<file path="src/rtl/io_pkg.sv">
// Register map shared by the I/O port bank and its output FIFOs.
package io_pkg;

  localparam logic REG_DATA   = 1'b0;
  localparam logic REG_STATUS = 1'b1;

  localparam int ST_IN_AVAIL  = 0;
  localparam int ST_OUT_FULL  = 1;
  localparam int ST_OUT_EMPTY = 2;
  localparam int ST_OVERFLOW  = 3;

endpackage

</file>
<file path="src/rtl/io_fifo.sv">
// Per-channel output FIFO: registered head, no fall-through, power-of-two depth.
module io_fifo #(
  parameter int DATA_W = 16,
  parameter int DEPTH  = 4
) (
  input  logic                         clk,
  input  logic                         reset_n,
  input  logic                         push,
  input  logic                         pop,
  input  logic [DATA_W-1:0]            wdata,
  output logic [DATA_W-1:0]            head,
  output logic                         full,
  output logic                         empty,
  output logic [$clog2(DEPTH):0]       count
);

  localparam int PTR_W = $clog2(DEPTH);
  localparam int CNT_W = PTR_W + 1;

  logic [DATA_W-1:0] mem [DEPTH];
  logic [PTR_W-1:0]  wptr;
  logic [PTR_W-1:0]  rptr;
  logic              pop_ok;
  logic              push_ok;

  assign empty   = (count == '0);
  assign full    = (count == CNT_W'(DEPTH));
  assign pop_ok  = pop && !empty;
  // A push into a full FIFO still lands when the same cycle frees a slot.
  assign push_ok = push && (!full || pop_ok);
  assign head    = empty ? '0 : mem[rptr];

  always_ff @(posedge clk) begin
    if (!reset_n) begin
      wptr  <= '0;
      rptr  <= '0;
      count <= '0;
    end else begin
      if (push_ok) wptr <= wptr + PTR_W'(1);
      if (pop_ok)  rptr <= rptr + PTR_W'(1);
      case ({push_ok, pop_ok})
        2'b10:   count <= count + CNT_W'(1);
        2'b01:   count <= count - CNT_W'(1);
        default: count <= count;
      endcase
    end
  end

  always_ff @(posedge clk) begin
    if (push_ok) mem[wptr] <= wdata;
  end

endmodule

</file>
<file path="src/rtl/io_port_bank.sv">
// Memory-mapped bank of NUM_CH device channels: one-entry input holding register
// and an output FIFO per channel, reached through a DATA/STATUS register pair.
module io_port_bank
  import io_pkg::*;
#(
  parameter int DATA_W    = 16,
  parameter int NUM_CH    = 2,
  parameter int OUT_DEPTH = 4,
  parameter int ADDR_W    = $clog2(NUM_CH) + 1
) (
  input  logic                     clk,
  input  logic                     reset_n,
  input  logic [ADDR_W-1:0]        addr,
  input  logic                     wr_en,
  input  logic                     rd_en,
  input  logic [DATA_W-1:0]        wdata,
  output logic [DATA_W-1:0]        rdata,
  input  logic [NUM_CH*DATA_W-1:0] in_data,
  input  logic [NUM_CH-1:0]        in_valid,
  output logic [NUM_CH-1:0]        in_ready,
  output logic [NUM_CH*DATA_W-1:0] out_data,
  output logic [NUM_CH-1:0]        out_valid,
  input  logic [NUM_CH-1:0]        out_ready,
  output logic [DATA_W-1:0]        io_out0
);

  localparam int CNT_W = $clog2(OUT_DEPTH) + 1;

  function automatic logic [DATA_W-1:0] pack_status(input logic avail, input logic full,
                                                    input logic empty, input logic ovf);
    logic [DATA_W-1:0] s;
    s               = '0;
    s[ST_IN_AVAIL]  = avail;
    s[ST_OUT_FULL]  = full;
    s[ST_OUT_EMPTY] = empty;
    s[ST_OVERFLOW]  = ovf;
    return s;
  endfunction

  logic [ADDR_W-1:0]              ch_idx;
  logic                           reg_sel;
  logic [NUM_CH-1:0]              ch_hit;
  logic [NUM_CH-1:0][DATA_W-1:0]  ch_word;
  logic [DATA_W-1:0]              rd_word;

  // Channel index lives above the register-select bit; out-of-range indices hit nothing.
  assign ch_idx  = addr >> 1;
  assign reg_sel = addr[0];

  for (genvar c = 0; c < NUM_CH; c++) begin : g_ch
    logic              avail_q;
    logic              ovf_q;
    logic [DATA_W-1:0] hold_q;
    logic              push;
    logic              pop;
    logic              fifo_full;
    logic              fifo_empty;
    logic [CNT_W-1:0]  fifo_count;

    assign ch_hit[c]   = (ch_idx == ADDR_W'(c));
    assign push        = wr_en && ch_hit[c] && (reg_sel == REG_DATA);
    assign pop         = out_valid[c] && out_ready[c];
    assign in_ready[c] = !avail_q;
    assign out_valid[c] = (fifo_count != '0);
    assign ch_word[c]  = (reg_sel == REG_STATUS)
                         ? pack_status(avail_q, fifo_full, fifo_empty, ovf_q)
                         : hold_q;

    always_ff @(posedge clk) begin
      if (!reset_n) begin
        avail_q <= 1'b0;
        hold_q  <= '0;
        ovf_q   <= 1'b0;
      end else begin
        if (in_valid[c] && !avail_q) begin
          hold_q  <= in_data[c*DATA_W +: DATA_W];
          avail_q <= 1'b1;
        end else if (rd_en && ch_hit[c] && (reg_sel == REG_DATA)) begin
          avail_q <= 1'b0;
        end
        if (push && fifo_full && !pop)
          ovf_q <= 1'b1;
        else if (wr_en && ch_hit[c] && (reg_sel == REG_STATUS) && wdata[ST_OVERFLOW])
          ovf_q <= 1'b0;
      end
    end

    io_fifo #(
      .DATA_W (DATA_W),
      .DEPTH  (OUT_DEPTH)
    ) u_fifo (
      .clk     (clk),
      .reset_n (reset_n),
      .push    (push),
      .pop     (pop),
      .wdata   (wdata),
      .head    (out_data[c*DATA_W +: DATA_W]),
      .full    (fifo_full),
      .empty   (fifo_empty),
      .count   (fifo_count)
    );
  end

  always_comb begin
    rd_word = '0;
    for (int c = 0; c < NUM_CH; c++) begin
      if (ch_hit[c]) rd_word = ch_word[c];
    end
  end

  // Read data registered one cycle after rd_en; STATUS reflects pre-write state.
  always_ff @(posedge clk) begin
    if (!reset_n) begin
      rdata   <= '0;
      io_out0 <= '0;
    end else begin
      if (rd_en) rdata <= rd_word;
      if (wr_en && (ch_idx == '0) && (reg_sel == REG_DATA)) io_out0 <= wdata;
    end
  end

endmodule

</file>
<file path="config.mk">
export PLATFORM = asap7
export DESIGN_NAME = io_port_bank
export DESIGN_NICKNAME = d
export VERILOG_FILES = /design/src/rtl/io_pkg.sv /design/src/rtl/io_fifo.sv /design/src/rtl/io_port_bank.sv
export SDC_FILE = /design/constraint.sdc
export NUM_CORES = 1
export LEC_CHECK = 0
export ABC_AREA = 1
export ABC_CLOCK_PERIOD_IN_PS = 250
export BUFFER_PORTS_ARGS = -buffer_cell BUFx2_ASAP7_75t_R
export CAP_MARGIN = 20
export CELL_PAD_IN_SITES_DETAIL_PLACEMENT = 0
export CELL_PAD_IN_SITES_GLOBAL_PLACEMENT = 2
export CORE_MARGIN = 1.2
export CORE_UTILIZATION = 35
export CORNER = TC
export CTS_CLUSTER_SIZE = 14
export DETAILED_ROUTE_END_ITERATION = 6
export GPL_TIMING_DRIVEN = 0
export PLACE_DENSITY_LB_ADDON = 0.25
export RECOVER_POWER = 100
export SYNTH_ARGS = -nofsm -noshare
export SYNTH_HDL_FRONTEND = slang
export SYNTH_SLANG_ARGS = --single-unit
</file>
<file path="constraint.sdc">
# times in ps, capacitances in fF
create_clock -name clk -period 250 [get_ports clk]
set_input_delay 25 -clock clk [delete_from_list [all_inputs] [get_ports clk]]
set_output_delay 25 -clock clk [all_outputs]
set_load 0.5 [all_outputs]
</file>
* Word-level counts from Yosys, hierarchy flattened
Memories as Yosys holds them, arrays and structs flattened. A register that Yosys moved wholly into a read port is not among the register bits.
Cells that the tools add are included.
** Operators by class
- Bitwise operators :: 1
- Reductions and logical operators :: 45
- Muxes and demuxes :: 24
- Add/subtract/negate cells :: 8
- Equality and inequality tests :: 6
** Operator list (number)
- 16-bit two-way mux :: 6
- 1-bit logical AND :: 24
- 1-bit two-way mux :: 12
- 3-bit case mux with 2 select lines :: 2
- 2-bit nonzero test :: 6
- 2-bit by 1-bit adder with 2-bit output, second input constant :: 4
- 1-bit zero test :: 8
- 2-bit two-way mux :: 4
- 3-bit by 1-bit adder with 3-bit output, second input constant :: 2
- 3-bit equality test, second input constant :: 2
- 3-bit zero test :: 2
- 3-bit nonzero test :: 2
- 3-bit by 1-bit subtractor with 3-bit output, second input constant :: 2
- 2-bit by 1-bit equality test with 1-bit output, second input constant :: 2
- 2-bit equality test, second input constant :: 2
- 2-bit zero test :: 1
- 1-bit logical OR :: 2
- 1-bit NOT :: 1
** Word-level totals
- Register bits :: 82
- Memories :: 2
- Memory bits (writable) :: 128
- Input port bits :: 58
** Memories
- g_ch[0].u_fifo.mem :: depth 4, width 16, read ports 1, clocked after Yosys merged registers in 1, write ports 1, line io_fifo.sv:20 : logic [DATA_W-1:0] mem [DEPTH];
- g_ch[1].u_fifo.mem :: depth 4, width 16, read ports 1, clocked after Yosys merged registers in 1, write ports 1, line io_fifo.sv:20

* Logic depth before layout (Yosys ltp)
Gate-level depths: netlist of the first run.
- Depth in word-level cells :: 7
- Gate-level depth with buffers :: 9
- Depth with buffers taken out :: 8

* By module
From an unflattened synthesis of the first run, not the netlist that was laid out.
** Second synthesis, totals
- Cells, all modules :: 1076
- Area, all modules :: 144.342 um^2
** Modules (own cells, without submodules)
- io_fifo at g_ch[0].u_fifo :: times used 1, seq. area each 21.287 um^2, area an instance 49.412 um^2, cells each 360
- io_fifo at g_ch[1].u_fifo :: times used 1, seq. area each 21.287 um^2, area an instance 48.566 um^2, cells each 355
- io_port_bank :: times used 1, seq. area each 19.829 um^2, area an instance 46.364 um^2, cells each 361

* Worst setup path after synthesis of the first run
Ideal clock, no wire load.
- Kind :: reg2reg
- Start point :: register g_ch[1].u_fifo.count[2]
- End point :: memory g_ch[1].u_fifo.mem[3][12]
- Slack :: -19.9 ps
- Arrival time :: 252.0 ps
- Cell stages (with the launch flop) :: 9
- Clock period less this slack :: 269.9 ps
- Buffers on the path :: 2
- Required time :: 232.2 ps
- Path through :: DFFHQNx1 INVx1 NAND3x1 OAI21x1 OR3x1 BUFx3 BUFx4f NAND2x1 OA21x2
** Between the ends
- Cells in the longest elaborated chain, start to end :: 7
** RTL lines
- start: declaration :: line io_fifo.sv:14 : output logic [$clog2(DEPTH):0] count
- start signal: assignment :: line io_fifo.sv:42 : 2'b10: count <= count + CNT_W'(1);
- start signal: assignment :: line io_fifo.sv:43 : 2'b01: count <= count - CNT_W'(1);
- start signal: assignment :: line io_fifo.sv:44 : default: count <= count;
- 3-bit nonzero test / 3-bit zero test (equally long branches) :: line io_port_bank.sv:64, io_fifo.sv:26
- 1-bit logical AND / 1-bit zero test (equally long branches) :: line io_port_bank.sv:62, io_fifo.sv:28
- 1-bit logical AND :: line io_fifo.sv:28 : assign pop_ok = pop && !empty;
- 1-bit logical OR (*) :: line io_fifo.sv:30 : assign push_ok = push && (!full || pop_ok);
- 1-bit logical AND (*) :: line io_fifo.sv:30
- 1-bit two-way mux (*) :: line io_fifo.sv:50 : if (push_ok) mem[wptr] <= wdata;
- 1-bit two-way mux (not written as such) (*) :: line io_fifo.sv:50
- end: declaration :: line io_fifo.sv:20
Mark *: on every way between the ends. The rest lies on a longest branch, timed or not.

==> impl_metrics.env, run 1 <==
export IMPL_wl_m3_um=1730
export IMPL_antenna_cells=0
export IMPL_pwr_density_cell_mw_per_mm2=19800
export IMPL_synth_cell_type_count=33
export IMPL_final_nets=1455
export IMPL_finalCritPeriodShare=1.29
export IMPL_ys_seq_area_frac=0.452
export IMPL_port_buffers=106
export IMPL_drv_slew=0
export IMPL_synth_seq_cells=214
export IMPL_post_synth_top_area_cell="DFFHQNx1"
export IMPL_syn_to_final_growth_pct=29.5
export IMPL_end_kind="output port"
export IMPL_drcViolationCount=0
export IMPL_grt_max_degree=14
export IMPL_rsz0062_at_grt="true"
export IMPL_fin_worst_skew_ps=5.47
export IMPL_hold_viol=0
export IMPL_crit_type="reg -> out"
export IMPL_via_per_inst=6.74
export IMPL_cts_buffers=27
export IMPL_grt_pass1_wl_um=5480
export IMPL_cts_tree="built"
export IMPL_final_cell_mix="303 x BUFx2, 213 x DFFHQNx1, 177 x AO21x1"
export IMPL_leakage_nw=179
export IMPL_ios=126
export IMPL_clk_pin_slew_ps=16
export IMPL_grt_pass1_vias=9954
export IMPL_vias=10500
export IMPL_wl_per_cell_um=2.30
export IMPL_wl_um=3590
export IMPL_maxCapViolCount=0
export IMPL_clock_latency_ps=98
export IMPL_synthCells=1039
export IMPL_gr_total_overflow=0
export IMPL_drive_gt1_frac=0.483
export IMPL_yosysWarnings=1
export IMPL_finalWorstSetupSlack_ps=-72.9
export IMPL_hpwlAfterDp_um=2460
export IMPL_violations="negative setup slack"
export IMPL_cts_root_buf="BUFx4"
export IMPL_rows=72
export IMPL_ir_drop_mv=5.10
export IMPL_cp_required_ps=225
export IMPL_synthTopCellsByArea="DFFHQNx1 45%, AO21x1 11%, OA21x2 10%, NAND2x1 8.9%, AOI21x1 3.6%"
export IMPL_cts_max_path_buffers=3
export IMPL_hold_class="in -> reg"
export IMPL_finalSetupViolations=173
export IMPL_layout_min_cycle_time_ps=323
export IMPL_slew_headroom=0.755
export IMPL_m2_length_um=1530
export IMPL_core_area_um2=384
export IMPL_finalPower_mw=3.54
export IMPL_postSynthAreaPerCell_um2=0.133
export IMPL_mostFrequentLayoutCell="BUFx2"
export IMPL_cp_max_fo=6
export IMPL_die_area_um2=495
export IMPL_gr_usage_all_layers=0.0856
export IMPL_worst_ep_arrival_time_ps=298
export IMPL_fmax_mhz=3100
export IMPL_wl_m4_um=241
export IMPL_die_x_um=22.3
export IMPL_clock_sinks=214
export IMPL_die_h_um=22.3
export IMPL_antenna_left=0
export IMPL_drt_first_iter_violations=155
export IMPL_syn_area_um2=138
export IMPL_initial_core_util=0.359
export IMPL_place_congestion=0.555
export IMPL_synth_nets=1097
export IMPL_dr_pass1_iters=4
export IMPL_synth_top_area_share=0.452
export IMPL_h_tree_depth=1
export IMPL_tightestPinTransition_ps=78.4
export IMPL_outcome="complete, but fails checks"
export IMPL_fin_hold_ws_ps=6.59
export IMPL_start_kind="flop"
==> worst max-delay path, stage by stage (launching register included) <==
cell,delay [ps]
DFFHQNx1,64
INVx2,24
BUFx3,28
AO21x1,22
AO21x1,24
AOI21x1,13
BUFx2,21
==> state kept, by name (all words and copies together) (netlist names), named ones only <==
register           count
io_out0               16
g_ch.hold_q           32
g_ch.u_fifo.rptr       4
rdata                 16
g_ch.ovf_q             2
g_ch.avail_q           2
g_ch.u_fifo.count      6
g_ch.u_fifo.mem      128
g_ch.u_fifo.wptr       4
==> power breakdown <==
group	internal [mW]	total, mW	switching (mW)
clock	0.505	0.879	0.374
sequential	1.25	1.35	0.0980
combinational	0.737	1.31	0.574
total	2.49	3.54	1.05
==> metal layers <==
layer,up-vias,share of wire,global-route usage
M2,5834,0.43,0.202
M1,4186,-,-
M5,0,0.026,0.0156
M3,415,0.48,0.175
M4,82,0.067,0.0220
M7,-,0,0
M6,0,0,0
==> stage by stage <==
step	instance area [µm²]	setup TNS [ps]	util	setup WS (ps)	std cells
3_5_place_dp	150	-3518	0.391	-45.8	1289
5_1_grt	179	-8052	0.465	-92.4	1560
2_1_floorplan	138	-494	-	-10.2	1039
4_1_cts	178	-4761	0.462	-78.6	1550
3_3_place_gp	150	-3469	0.391	-44.6	1289
6_report	179	-6220	0.465	-72.9	1560
==> kinds of logic (layout without fill, tap and decap cells) <==
logic type,count (synthesis),in the layout,synth area share
AOI/OAI and AO/OA,414,414,0.302
xor gates and xnor gates,9,9,0.0105
buffers and inverters,160,537,0.0755
DFF,214,214,0.452
and+or+nand+nor,242,242,0.160
==> cell usage after synthesis <==
| master | n |
|---|---|
| BUFx2 | 65 |
| NOR2x2 | 3 |
| OR2x2 | 3 |
| OAI21x1 | 13 |
| OR3x2 | 4 |
| NAND2x1 | 140 |
| AOI221x1 | 1 |
| AO21x1 | 177 |
| NOR3x2 | 1 |
| NAND3x1 | 2 |
| AOI211x1 | 1 |
| BUFx6f | 8 |
| DFFHQNx1 | 214 |
| OA211x2 | 32 |
| XOR2x2 | 8 |
| OA22x2 | 1 |
| AND2x4 | 2 |
| AND4x1 | 2 |
| AND3x1 | 10 |
| OAI22x1 | 6 |
| OR4x1 | 1 |
| AO221x1 | 5 |
| OR3x1 | 6 |
| BUFx4f | 3 |
| XNOR2x2 | 1 |
| OA21x2 | 135 |
| NOR2x1 | 51 |
| INVx1 | 73 |
| AOI21x1 | 43 |
| AND5x1 | 1 |
| AND2x2 | 15 |
| NAND2x2 | 1 |
| BUFx3 | 11 |
==> layout make-up <==
type | instances | area [µm²]
Inverter | 73 | 3.46
Sequential cell | 214 | 62.4
Fill cell | 2075 | 206
Clock inverter | 2 | 0.146
Buffer | 87 | 9.51
Clock buffer | 46 | 6.81
Multi-Input combinational cell | 665 | 65.4
Timing Repair Buffer | 329 | 26.6
Tap cell | 144 | 4.20
==> repair_timing <==
| action | in CTS | in global routing |
|---|---|---|
| resized for setup | 151 | 12 |
| hold buffers | 162 | 2 |
| hold endpoints to repair | 211 | 9 |
| setup buffers | 35 | 10 |
| gates cloned | 16 | 0 |
| pin swaps | 36 | 17 |
| setup endpoints to repair | 167 | 170 |
==> worst paths after layout <==
path	start	endpoint	slack, ps	depth (start not counted)
worst min-delay path	reset_n	rdata[2]	7	5
worst min register to register	g_ch[0].u_fifo.rptr[1]	flop	59	2
worst max-delay path	flop	out_data[1]	-73	6
worst max register to register	g_ch[0].u_fifo.count[0]	g_ch[0].u_fifo.mem[2][7]	-43	8
No activity file was read; power rests on OpenSTA's default activity.
==> run 2: changes to the inputs <==
Settings changed: ABC_CLOCK_PERIOD_IN_PS 250 to 330, CAP_MARGIN 20 to not set, CTS_CLUSTER_SIZE 14 to not set.
Clock period 250 ps to 330 ps, I/O delays scaled along.
==> run 2 against run 1 <==
Worst hold slack improved by 0.19 ps. Via count decreased by 3.5%. The run still ends with negative setup slack unresolved. Non-clock buffer count decreased by 56. Critical path type unchanged. Highest routed layer unchanged. Final cell count decreased by 3.5%.
==> impl_metrics.env, run 2 (synthesis gave the netlist of run 1 again) <==
export IMPL_outcome="complete, but fails checks"
export IMPL_violations="negative setup slack"
export IMPL_grt_pass1_wl_um=5380
export IMPL_place_congestion=0.545
export IMPL_cp_max_fo=10
export IMPL_finalSetupViolations=2
export IMPL_top_regs="g_ch.u_fifo.mem (128), g_ch.hold_q (32)"
export IMPL_rrSetupSlack_ps=8
export IMPL_drive_gt1_frac=0.456
export IMPL_via_per_inst=6.74
export IMPL_slew_headroom=0.730
export IMPL_initial_core_util=0.359
export IMPL_die_x_um=22.3
export IMPL_drt_first_iter_violations=193
export IMPL_grt_max_degree=14
export IMPL_fmax_mhz=3020
export IMPL_h_tree_depth=1
export IMPL_cts_root_buf="BUFx4"
export IMPL_maxCapViolCount=0
export IMPL_drcViolationCount=0
export IMPL_antenna_left=0
export IMPL_cts_buffers=28
export IMPL_wl_um=3550
export IMPL_antenna_cells=0
export IMPL_start_kind="flop"
export IMPL_dr_pass1_iters=3
export IMPL_cts_tree="built"
export IMPL_syn_to_final_growth_pct=23.7
export IMPL_end_kind="output port"
export IMPL_drv_slew=0
export IMPL_ios=126
export IMPL_mostFrequentLayoutCell="BUFx2"
export IMPL_largest_reg_flops=128
export IMPL_gr_total_overflow=0
export IMPL_rsz0062_at_grt="true"
export IMPL_crit_type="reg -> out"
export IMPL_vias=10200
export IMPL_clock_latency_ps=99
export IMPL_r2r_end="g_ch[0].u_fifo.mem[0][10]"
export IMPL_wl_per_cell_um=2.35
export IMPL_port_buffers=106
export IMPL_clock_sinks=214
export IMPL_fin_setup_tns_ps=-1.20
export IMPL_hold_class="in -> reg"
export IMPL_leakage_nw=162
export IMPL_pwr_density_cell_mw_per_mm2=15300
export IMPL_r2r_cells=7
export IMPL_rows=72
export IMPL_tightestPinTransition_ps=86.5
export IMPL_largest_register="g_ch.u_fifo.mem"
export IMPL_r2r_start="g_ch[0].u_fifo.count[1]"
export IMPL_clk_pin_slew_ps=15
export IMPL_core_area_um2=384
export IMPL_ir_drop_mv=3.30
export IMPL_finalWorstSetupSlack_ps=-0.763
export IMPL_cp_required_ps=297
export IMPL_finalCritPeriodShare=1.00
export IMPL_worst_ep_arrival_time_ps=298
export IMPL_grt_pass1_vias=9668
export IMPL_final_cell_mix="295 x BUFx2, 213 x DFFHQNx1, 177 x AO21x1"
export IMPL_fin_worst_skew_ps=7.49
export IMPL_die_area_um2=495
export IMPL_layout_min_cycle_time_ps=331
export IMPL_crit_end="out_data[11]"
export IMPL_hold_viol=0
export IMPL_place_inst=1289
export IMPL_cts_max_path_buffers=3
export IMPL_gr_usage_all_layers=0.0841
export IMPL_finalPower_mw=2.61
export IMPL_final_nets=1400
export IMPL_final_cells=1506
export IMPL_hpwlAfterDp_um=2470
export IMPL_die_h_um=22.3
run 2: worst min path at each step:
| stage | depth (start not counted) | startpoint | end | slack (ps) |
|---|---|---|---|---|
| after global routing | 4 | wdata[10] | g_ch[0].u_fifo.mem[3][10] | 1 |
| after global placement | 1 | rdata[0] | rdata[0] | 60 |
| final | 4 | reset_n | io_out0[0] | 7 |
| after CTS | 5 | addr[1] | rdata[0] | 0.3 |
| after floorplan | 2 | out_ready[0] | g_ch[0].ovf_q | 45 |
| after detailed placement | 1 | rdata[1] | rdata[1] | 61 |
run 2: layout make-up:
type	count	area [µm²]
plain buffers	87	7.79
well taps	144	4.20
clock buffers	48	6.50
flip-flops and latches	214	62.4
inverters	73	3.34
repair buffers	273	21.3
fillers	2065	214
clock inverters	2	0.190
multi-input cells	665	65.0
run 2: metal layers:
metal	up-vias	routed length (µm)	GRT usage
M1	4079	-	-
M2	5630	1550	0.199
M3	361	1710	0.173
M4	81	197	0.0199
M5	0	88	0.0146
M6	0	0	0
M7	-	0	0
run 2: power by group:
part	leakage (nW)	total [mW]	internal [mW]	switching (mW)
Sequential	47.6	1.02	0.946	0.0742
Clock	8.50	0.638	0.355	0.283
Combinational	106	0.956	0.531	0.424
run 2: critical path, cell delays in order (launching register included):
cell,delay [ps]
DFFHQNx1,66
INVx2,23
BUFx6f,27
AO21x1,23
AO21x1,24
AOI21x1,16
BUFx3,20
run 2: metrics by stage:
step	hold WS (ps)	cell area (µm²)	setup slack, ps	utilization
after floorplan	45.4	138	60.1	-
after global placement	60.4	150	24.6	0.390
after detailed placement	60.9	150	25.2	0.390
after CTS	0.343	170	-7.51	0.443
after global routing	1.26	171	-15.3	0.444
final	6.77	171	-0.763	0.444
run 2: timing repair:
action / 4_1_cts / 5_1_grt
hold endpoints to repair: 196 / 2
hold buffers: 139 / 2
pin swaps: 15 / 23
gates resized for setup: 83 / 29
cloned: 4 / 1
setup buffers: 14 / 7
endpoints found under the setup margin: 34 / 34
==> run 3: changes to the inputs <==
Settings changed: CORE_ASPECT_RATIO set to 1.2, CORE_UTILIZATION 35 to 39.
==> run 3 against run 2 <==
The run still ends with negative setup slack unresolved. Die area is 9.1% lower. Register-to-register slack gained 7 ps. Combinational power down 2.4%.
==> impl_metrics.env, run 3 (synthesis gave the netlist of run 1 again) <==
export IMPL_syn_to_final_growth_pct=24.0
export IMPL_grt_pass1_vias=9723
export IMPL_maxCapViolCount=0
export IMPL_hold_class="in -> reg"
export IMPL_finalCritPeriodShare=1.01
export IMPL_cts_root_buf="BUFx4"
export IMPL_ios=126
export IMPL_clk_pin_slew_ps=17
export IMPL_end_kind="output port"
export IMPL_place_area_um2=150
export IMPL_final_nets=1395
export IMPL_cp_required_ps=297
export IMPL_layout_min_cycle_time_ps=332
export IMPL_hpwlAfterDp_um=2400
export IMPL_cts_tree="built"
export IMPL_r2r_cells=7
export IMPL_slew_headroom=0.708
export IMPL_initial_core_util=0.398
export IMPL_wl_per_cell_um=2.31
export IMPL_outcome="complete, but fails checks"
export IMPL_rsz0062_at_grt="true"
export IMPL_largest_reg_flops=128
export IMPL_mostFrequentLayoutCell="BUFx2"
export IMPL_cts_max_path_buffers=3
export IMPL_violations="negative setup slack"
export IMPL_h_tree_depth=1
export IMPL_fillers=1888
export IMPL_die_h_um=23.0
export IMPL_gr_usage_all_layers=0.0925
export IMPL_fin_setup_tns_ps=-1.94
export IMPL_crit_type="reg -> out"
export IMPL_drive_gt1_frac=0.452
export IMPL_ir_drop_mv=4.31
export IMPL_drcViolationCount=0
export IMPL_fin_hold_ws_ps=3.47
export IMPL_place_congestion=0.523
export IMPL_cts_buffers=27
export IMPL_finalSetupViolations=1
export IMPL_finalWorstSetupSlack_ps=-1.94
export IMPL_worst_ep_arrival_time_ps=299
export IMPL_rows=75
export IMPL_tightestPinTransition_ps=93.4
export IMPL_clock_sinks=214
export IMPL_die_x_um=19.6
export IMPL_cp_cell_sequence="BUFx3 -> BUFx6f -> AO21x1 -> AO21x1 -> AOI21x1 -> BUFx3"
export IMPL_place_inst=1295
export IMPL_drt_first_iter_violations=173
export IMPL_final_area_um2=171
export IMPL_pwr_density_cell_mw_per_mm2=15600
export IMPL_die_area_um2=450
export IMPL_antenna_cells=0
export IMPL_fin_worst_skew_ps=7.24
export IMPL_dr_pass1_iters=3
export IMPL_largest_register="g_ch.u_fifo.mem"
export IMPL_antenna_left=0
export IMPL_start_kind="flop"
export IMPL_fmax_mhz=3010
export IMPL_finalPower_mw=2.66
export IMPL_worst_path_largest_cell_delay_ps=62
export IMPL_grt_max_degree=13
export IMPL_via_per_inst=6.75
export IMPL_grt_pass1_wl_um=5330
export IMPL_cp_max_fo=5
export IMPL_final_cells=1507
export IMPL_gr_total_overflow=0
export IMPL_wl_um=3480
export IMPL_hold_depth=5
export IMPL_leakage_nw=162
export IMPL_port_buffers=106
export IMPL_top_regs="g_ch.u_fifo.mem (128), g_ch.hold_q (32)"
export IMPL_vias=10200
export IMPL_final_cell_mix="289 x BUFx2, 213 x DFFHQNx1, 177 x AO21x1"
export IMPL_clock_latency_ps=98
export IMPL_hold_viol=0
export IMPL_drv_slew=0
export IMPL_critPathSlowestCell="DFFHQNx1"
export IMPL_core_area_um2=347
run 3: metrics by stage:
step | setup slack [ps] | util
after CTS | -3.42 | 0.492
after detailed placement | 25.2 | 0.433
final | -1.94 | 0.493
after global routing | -13.8 | 0.493
after floorplan | 60.1 | -
after global placement | 26.8 | 0.433
run 3: power by group:
group / leakage (nW) / switching [mW] / total (mW) / internal [mW]
Combinational: 104 / 0.419 / 0.933 / 0.514
Sequential: 47.6 / 0.0727 / 1.02 / 0.945
Clock: 10.1 / 0.293 / 0.709 / 0.416
Total: 162 / 0.784 / 2.66 / 1.88
run 3: what timing repair did:
action                     4_1_cts  5_1_grt
hold endpoints to repair       190        0
setup buffers                   12        6
gates resized for setup         68       27
pin swaps                        8       16
gates cloned                     3        2
setup endpoints to repair       34       33
hold buffers                   140        0
run 3: layout make-up:
type                       count  area [µm²]  share of cell area
buffer                        87        7.71              0.0451
inverter                      73        3.32              0.0194
clock buffer                  45        7.19              0.0420
tap                          150        4.37              0.0256
sequential                   214        62.4               0.365
multi-input combinational    665        65.0               0.380
timing repair buffer         269        20.7               0.121
clock inverter                 4       0.365             0.00213
run 3: worst paths after layout:
kind / start / endpoint / slack [ps]
worst max-delay path: flop / out_data[11] / -2
worst min-delay path: out_ready[1] / flop / 3
worst max register to register: g_ch[0].u_fifo.count[1] / g_ch[0].u_fifo.mem[2][8] / 15
worst min register to register: rdata[0] / rdata[0] / 62
run 3: worst max-delay path, delay by kind of cell (launching register included):
| kind | cells | cell delay [ps] |
|---|---|---|
| AOI/OAI and AO/OA | 3 | 63 |
| buffers and inverters | 3 | 74 |
| DFF | 1 | 62 |
run 3: metal layers:
| layer | wire (µm) | part of all wire | global-route usage | vias to the layer above |
|---|---|---|---|---|
| M7 | 0 | 0 | 0 | - |
| M6 | 0 | 0 | 0 | 0 |
| M5 | 64 | 0.018 | 0.0151 | 0 |
| M4 | 251 | 0.072 | 0.0235 | 63 |
| M3 | 1740 | 0.50 | 0.200 | 418 |
| M2 | 1420 | 0.41 | 0.208 | 5629 |
| M1 | - | - | - | 4069 |
